### config.mk
export PLATFORM = ihp-sg13g2
export DESIGN_NAME = bf_sdf_stage
export DESIGN_NICKNAME = d
export VERILOG_FILES = /design/src/rtl/fft_pkg.sv /design/src/rtl/sdf_delay_line.sv /design/src/rtl/bf_sdf_stage.sv
export SDC_FILE = /design/constraint.sdc
export NUM_CORES = 1
export LEC_CHECK = 0
export BUFFER_PORTS_ARGS = -buffer_cell sg13g2_buf_2
export CAP_MARGIN = 20
export CORE_UTILIZATION = 40
export DETAILED_ROUTE_END_ITERATION = 8
export PLACE_DENSITY = 0.55
export REMOVE_ABC_BUFFERS = 1
export SYNTH_ARGS = -nofsm -noshare
export SYNTH_HDL_FRONTEND = slang
export SYNTH_SLANG_ARGS = --single-unit
### constraint.sdc
create_clock -name clk -period 4.2 [get_ports clk]
set_input_delay 0.84 -clock clk [delete_from_list [all_inputs] [get_ports clk]]
set_output_delay 0.84 -clock clk [all_outputs]
set_load 0.1 [all_outputs]
### src/rtl/fft_pkg.sv
// Shared FFT datapath definitions: default widths, complex word type, index
// width helper and the round-half-away-from-zero halving used downstream.
package fft_pkg;

  localparam int IW_DEF = 8;
  localparam int OW_DEF = 9;

  typedef struct packed {
    logic signed [OW_DEF-1:0] re;
    logic signed [OW_DEF-1:0] im;
  } cplx_t;

  function automatic int idx_w(input int depth);
    return (depth > 1) ? $clog2(depth) : 1;
  endfunction

  // Halve with rounding half away from zero, working on the magnitude.
  function automatic int rnd_shr1(input int v);
    return (v >= 0) ? ((v + 1) >>> 1) : -((-v + 1) >>> 1);
  endfunction

endpackage

### src/rtl/sdf_delay_line.sv
// Circular-RAM delay line of DEPTH words; one pointer serves read and write,
// so rd_data is the word written DEPTH enabled cycles ago.
module sdf_delay_line
  import fft_pkg::*;
#(
  parameter int DEPTH = 16,
  parameter int W     = 18,
  localparam int AW   = idx_w(DEPTH)
) (
  input  logic         clk,
  input  logic         rstn,
  input  logic         en,
  input  logic [W-1:0] wr_data,
  output logic [W-1:0] rd_data
);

  logic [W-1:0]  mem_q [DEPTH];
  logic [AW-1:0] ptr_q;

  assign rd_data = mem_q[ptr_q];

  always_ff @(posedge clk) begin
    if (en) mem_q[ptr_q] <= wr_data;
  end

  always_ff @(posedge clk or negedge rstn) begin
    if (!rstn)   ptr_q <= '0;
    else if (en) ptr_q <= ptr_q + AW'(1);
  end

endmodule

### src/rtl/bf_sdf_stage.sv
// Radix-2 SDF butterfly stage feeding the twiddle multiplier.
// Define BF_SCALE_EN to halve every output (round half away from zero).
module bf_sdf_stage
  import fft_pkg::*;
#(
  parameter int DEPTH = 16,
  parameter int IW    = IW_DEF,
  parameter int OW    = OW_DEF,
  localparam int KW   = idx_w(DEPTH)
) (
  input  logic                 clk,
  input  logic                 rstn,
  input  logic                 in_valid,
  input  logic signed [IW-1:0] in_r,
  input  logic signed [IW-1:0] in_i,
  output logic                 out_valid,
  output logic signed [OW-1:0] out_r,
  output logic signed [OW-1:0] out_i,
  output logic [KW-1:0]        tw_idx,
  output logic                 frame_start
);

  localparam int CW = KW + 1;
  localparam logic [CW-1:0] CNT_LAST = CW'(2 * DEPTH - 1);

  function automatic logic signed [OW-1:0] scale_out(input logic signed [OW-1:0] v);
`ifdef BF_SCALE_EN
    int t;
    t = rnd_shr1(int'(v));
    return t[OW-1:0];
`else
    return v;
`endif
  endfunction

  logic [CW-1:0]        cnt_q;
  logic                 primed_q;
  logic                 vld_q;
  logic                 fs_q;
  logic [KW-1:0]        tw_q;
  logic signed [OW-1:0] re_q;
  logic signed [OW-1:0] im_q;

  logic                 phase_b;
  logic signed [OW-1:0] x_r, x_i, a_r, a_i;
  logic signed [OW-1:0] sum_r, sum_i, dif_r, dif_i;
  logic [2*OW-1:0]      dl_rd, dl_wr;

  assign phase_b = cnt_q[KW];
  assign x_r     = {{(OW-IW){in_r[IW-1]}}, in_r};
  assign x_i     = {{(OW-IW){in_i[IW-1]}}, in_i};
  assign a_r     = $signed(dl_rd[2*OW-1:OW]);
  assign a_i     = $signed(dl_rd[OW-1:0]);
  assign sum_r   = a_r + x_r;
  assign sum_i   = a_i + x_i;
  assign dif_r   = a_r - x_r;
  assign dif_i   = a_i - x_i;
  // Phase A parks the raw sample; phase B parks the difference for the next frame.
  assign dl_wr   = phase_b ? {dif_r, dif_i} : {x_r, x_i};

  sdf_delay_line #(.DEPTH(DEPTH), .W(2*OW)) u_dl (
    .clk     (clk),
    .rstn    (rstn),
    .en      (in_valid),
    .wr_data (dl_wr),
    .rd_data (dl_rd)
  );

  always_ff @(posedge clk or negedge rstn) begin
    if (!rstn) begin
      cnt_q    <= '0;
      primed_q <= 1'b0;
      vld_q    <= 1'b0;
      fs_q     <= 1'b0;
      tw_q     <= '0;
      re_q     <= '0;
      im_q     <= '0;
    end else begin
      vld_q <= 1'b0;
      fs_q  <= 1'b0;
      if (in_valid) begin
        cnt_q <= cnt_q + CW'(1);
        if (cnt_q == CNT_LAST) primed_q <= 1'b1;
        if (phase_b) begin
          re_q  <= scale_out(sum_r);
          im_q  <= scale_out(sum_i);
          tw_q  <= '0;
          vld_q <= 1'b1;
          fs_q  <= (cnt_q[KW-1:0] == '0);
        end else begin
          re_q  <= scale_out(a_r);
          im_q  <= scale_out(a_i);
          tw_q  <= cnt_q[KW-1:0];
          vld_q <= primed_q;
          fs_q  <= primed_q && (cnt_q[KW-1:0] == '0);
        end
      end
    end
  end

  assign out_valid   = vld_q;
  assign out_r       = re_q;
  assign out_i       = im_q;
  assign tw_idx      = tw_q;
  assign frame_start = fs_q;

endmodule
==> metrics.txt <==
# TYPE chip_impl_metric gauge
chip_impl_metric{name="final_net_count",unit=""} 1886
chip_impl_info{name="crit_start",value="u_dl.ptr_q[1]$_DFFE_PN0P_"} 1
chip_impl_metric{name="clk_pin_slew",unit="ns"} 0.03
chip_impl_metric{name="height_of_the_chip",unit="µm"} 305
chip_impl_metric{name="fp-row-count",unit=""} 70
chip_impl_metric{name="finalCoreUtilization",unit="%"} 47.5
chip_impl_metric{name="area.sequential",unit="mm²"} 0.0158
chip_impl_info{name="outcome",value="finished, final reports clean"} 1
chip_impl_info{name="critPathKind",value="flop to flop"} 1
chip_impl_info{name="netlist.top_cell.by_area",value="sg13g2_dfrbpq_1"} 1
chip_impl_metric{name="worst_ep_required_time",unit="ns"} 4.41
chip_impl_metric{name="final-hold-violation-count",unit=""} 0
chip_impl_info{name="unrepaired_setup_endpoints_after_global_routing",value="no"} 1
chip_impl_metric{name="timing.critical_path.slowest_cell_delay",unit="ns"} 0.35
chip_impl_metric{name="layout.filler_cells",unit=""} 4044
chip_impl_metric{name="final-setup-viol-count",unit=""} 0
chip_impl_metric{name="routed-wl-metal4",unit="µm"} 506
chip_impl_metric{name="design.portCount",unit=""} 43
chip_impl_metric{name="ys.warnings.count",unit=""} 1
chip_impl_metric{name="globalRouteOverflowTotal",unit=""} 0
chip_impl_metric{name="hpwlAfterDp",unit="mm"} 41.7
chip_impl_metric{name="ant_nets",unit=""} 0
chip_impl_metric{name="fin_skew",unit="ns"} 0.00920
chip_impl_metric{name="syn_avg_cell_area",unit="µm²"} 19.9
chip_impl_metric{name="critical_path_peak_fanout",unit=""} 8
chip_impl_metric{name="metal3_wirelength",unit="mm"} 25.7
chip_impl_metric{name="initial_antenna_violation_count",unit=""} 0
chip_impl_metric{name="area_growth",unit="%"} 16.3
chip_impl_info{name="crit_slowest_cell",value="sg13g2_buf_1"} 1
chip_impl_metric{name="postCtsSetupBuffers",unit=""} 0
chip_impl_metric{name="detail_route.wirelength",unit="mm"} 54.8
chip_impl_metric{name="grt_max_degree",unit=""} 9
chip_impl_metric{name="timing.max_slew.rel_slack",unit="%"} 68.3
chip_impl_info{name="cp_cell_sequence",value="buf_1, mux4_1, a22oi_1, nand3_1, a21o_2, a221oi_1, or4_1, a21oi_2, or3_1, a21oi_2, xnor2_1, buf_1, buf_1, a21oi_1"} 1
chip_impl_metric{name="finalCritPeriodShare",unit="%"} 75.7
chip_impl_metric{name="num_tapcells",unit=""} 0
chip_impl_metric{name="place_congestion",unit=""} 0.449
chip_impl_metric{name="drt_iter0_drc",unit=""} 464
chip_impl_info{name="tritoncts",value="done"} 1
chip_impl_metric{name="multiInputGateArea",unit="mm²"} 0.0118
chip_impl_metric{name="ys_seq_elements",unit=""} 322
chip_impl_metric{name="postCtsHoldBufs",unit=""} 0
chip_impl_metric{name="postSynthCellCount",unit=""} 1464
chip_impl_metric{name="final_layout_size_suffix_gt1_share",unit="%"} 6.99
chip_impl_metric{name="antenna_cells",unit=""} 0
chip_impl_metric{name="width_of_the_chip",unit="µm"} 305
chip_impl_metric{name="grt_pass1_vias",unit=""} 11757
chip_impl_metric{name="max_cap_viol_count",unit=""} 0
chip_impl_metric{name="worst-slew-pin-transition",unit="ns"} 0.795
chip_impl_metric{name="r2r_slack",unit="ns"} 1.02
chip_impl_metric{name="floorplan.die_area",unit="mm²"} 0.0928
chip_impl_info{name="hp-class",value="flop to flop"} 1
chip_impl_metric{name="mappedNetlistArea",unit="mm²"} 0.0291
chip_impl_info{name="cts_root_buffer",value="sg13g2_buf_8"} 1
chip_impl_metric{name="netlist.area_leader.share",unit="%"} 54.3
chip_impl_metric{name="initial_core_util",unit="%"} 40.8
chip_impl_metric{name="fmax",unit="MHz"} 314
chip_impl_info{name="worst_setup_path_endpoint",value="u_dl.mem_q[14][16]$_DFFE_PP_"} 1
chip_impl_info{name="regToRegEndpoint",value="u_dl.mem_q[14][16]$_DFFE_PP_"} 1
chip_impl_metric{name="routedWlPerCell",unit="µm"} 29.2
chip_impl_metric{name="post_cts.resized_instances",unit=""} 0
chip_impl_metric{name="grt_pass1_wl",unit="mm"} 84.1
chip_impl_metric{name="groute.usage.overall",unit="%"} 7.76
chip_impl_metric{name="worst_skew_pair.late_latency",unit="ns"} 0.34
chip_impl_info{name="worstSetupStartpointType",value="flop"} 1
chip_impl_metric{name="fanout_violations",unit=""} 0
chip_impl_metric{name="synth_seq_area_share",unit="%"} 54.3
chip_impl_metric{name="dr_total_vias",unit=""} 11221
chip_impl_metric{name="yosysUniqueCellTypes",unit=""} 36
chip_impl_metric{name="max-clock-path-buffers",unit=""} 3
chip_impl_metric{name="clock_sink_count",unit=""} 322
chip_impl_metric{name="drt-vias-per-instance",unit=""} 5.99
chip_impl_metric{name="slew_viols_final",unit=""} 0
chip_impl_metric{name="numCtsBuffers",unit=""} 50
chip_impl_metric{name="metal2Wirelength",unit="mm"} 28.6
chip_impl_metric{name="htree_num_levels",unit=""} 3
chip_impl_metric{name="timing.reg2reg.worst_path_depth",unit=""} 14
chip_impl_info{name="cpMostUsedCell",value="sg13g2_buf_1"} 1
chip_impl_metric{name="drcViolationCount",unit=""} 0
chip_impl_info{name="synthTopCellsByArea",value="sg13g2_dfrbpq_1, sg13g2_mux4_1, sg13g2_a21oi_1, sg13g2_nor2_1, sg13g2_buf_1"} 1
chip_impl_info{name="regToRegStartpoint",value="u_dl.ptr_q[1]$_DFFE_PN0P_"} 1
chip_impl_metric{name="core_area",unit="mm²"} 0.0713
chip_impl_metric{name="min_period",unit="ns"} 3.18
chip_impl_metric{name="buffers_added_on_ports",unit=""} 42
chip_impl_metric{name="critPathArrivalTime",unit="ns"} 3.39
chip_impl_metric{name="detailedRoute.firstPassIterationCount",unit=""} 4
chip_impl_info{name="crit_path_end_kind",value="flop"} 1
==> final cells by class <==
type | instances | area share (%)
multi-input cells | 976 | 34.9
clock buffers | 58 | 7.20
flip-flops and latches | 322 | 46.6
inverters | 19 | 0.306
tie cells | 288 | 6.18
repair buffers | 210 | 4.74
==> metrics by stage <==
step                cells  setup slack (ns)  hold WS [ns]  setup TNS [ns]  instance area, µm²
floorplan            1605            -0.179         0.261           -6.94               29800
global placement     1815              1.06         0.280               0               31400
detailed placement   1815              1.01         0.280               0               31400
CTS                  1873             0.984         0.288               0               33800
global route         1873             0.760         0.303               0               33800
finish               1873              1.02         0.291               0               33800
==> state kept, by name, indices dropped and copies added (netlist names) <==
signal and cells:
cnt_q 5, frame_start 1, out_i 9, out_r 9, out_valid 1, primed_q 1
tw_idx 4, u_dl.mem_q 288, u_dl.ptr_q 4
==> per-layer routing <==
layer	track usage, %	part of all wire, %
Metal2	18.4	52
Metal3	13.1	47
Metal4	0	0.92
Metal5	0	0
==> logic make-up after synthesis <==
family / count (synthesis) / synth area share [%]
flip-flops: 322 / 54.3
AND/OR/NAND/NOR: 449 / 12.1
AO/OA/AOI/OAI: 341 / 11.5
multiplexers: 126 / 14.0
other: 1 / 0.0250
XOR/XNOR: 60 / 3.00
buffers and inverters: 165 / 5.06
==> placed cells by master (no fill, tap or decap) <==
master	Yosys	final
sg13g2_nor2b_1	9	9
sg13g2_dfrbpq_1	322	322
sg13g2_a21o_2	2	2
sg13g2_a221oi_1	8	8
sg13g2_nand3b_1	2	2
sg13g2_a21o_1	12	12
sg13g2_mux4_1	90	90
sg13g2_nor4_2	1	1
sg13g2_a22oi_1	8	8
sg13g2_mux2_1	36	36
sg13g2_nor4_1	2	2
sg13g2_a21oi_2	25	25
sg13g2_xor2_1	18	18
sg13g2_a21oi_1	267	267
sg13g2_buf_16	1	49
sg13g2_nand3_1	15	15
sg13g2_buf_2	18	43
sg13g2_o21ai_1	19	19
sg13g2_nor3_1	11	11
sg13g2_or4_1	1	1
sg13g2_or3_1	6	6
sg13g2_tiehi	1	288
sg13g2_buf_1	108	167
sg13g2_and4_1	1	1
sg13g2_nand2_1	46	46
sg13g2_or2_1	8	8
sg13g2_nor3_2	2	2
sg13g2_buf_8	11	9
sg13g2_nand4_1	2	2
sg13g2_nand2b_1	15	15
sg13g2_xnor2_1	42	42
sg13g2_inv_1	19	19
sg13g2_and3_1	5	5
sg13g2_nor2_1	311	311
sg13g2_and2_1	12	12
==> worst min path at each step <==
stage                               startpoint                    to  slack [ns]  cells after the start
after floorplan           primed_q$_DFFE_PN0P_  primed_q$_DFFE_PN0P_        0.26                      2
after global placement    out_i[2]$_DFFE_PN0P_  out_i[2]$_DFFE_PN0P_        0.28                      2
after detailed placement  primed_q$_DFFE_PN0P_  primed_q$_DFFE_PN0P_        0.28                      2
after CTS                 primed_q$_DFFE_PN0P_  primed_q$_DFFE_PN0P_        0.29                      2
after global routing      primed_q$_DFFE_PN0P_  primed_q$_DFFE_PN0P_        0.30                      2
final                     out_i[2]$_DFFE_PN0P_  out_i[2]$_DFFE_PN0P_        0.29                      2
==> synth_stat cells <==
cell type / n
sg13g2_nor3_1: 11
sg13g2_and3_1: 5
sg13g2_and2_1: 12
sg13g2_a21o_1: 12
sg13g2_buf_16: 1
sg13g2_or3_1: 6
sg13g2_nand3_1: 15
sg13g2_a21o_2: 2
sg13g2_nand3b_1: 2
sg13g2_nor4_1: 2
sg13g2_or2_1: 8
sg13g2_inv_1: 19
sg13g2_a21oi_2: 25
sg13g2_tiehi: 1
sg13g2_nand4_1: 2
sg13g2_dfrbpq_1: 322
sg13g2_mux2_1: 36
sg13g2_a221oi_1: 8
sg13g2_nor3_2: 2
sg13g2_xor2_1: 18
sg13g2_buf_4: 8
sg13g2_nand2b_1: 15
sg13g2_or4_1: 1
sg13g2_and4_1: 1
sg13g2_buf_1: 108
sg13g2_buf_8: 11
sg13g2_xnor2_1: 42
sg13g2_nor4_2: 1
sg13g2_nor2_1: 311
sg13g2_a22oi_1: 8
sg13g2_a21oi_1: 267
sg13g2_buf_2: 18
sg13g2_nor2b_1: 9
sg13g2_nand2_1: 46
sg13g2_mux4_1: 90
sg13g2_o21ai_1: 19
==> critical path: cells and delay by family, from the launching register on <==
kind / cells / cell delay, ns
compound gates: 6 / 0.83
xor+xnor: 1 / 0.31
buf+inv: 3 / 0.79
flops: 1 / 0.32
mux: 1 / 0.32
simple gates: 3 / 0.48
Power is left out: the tool's default activity adds up to more than one toggle a clock period on the data nets, which glitch-free logic cannot reach.
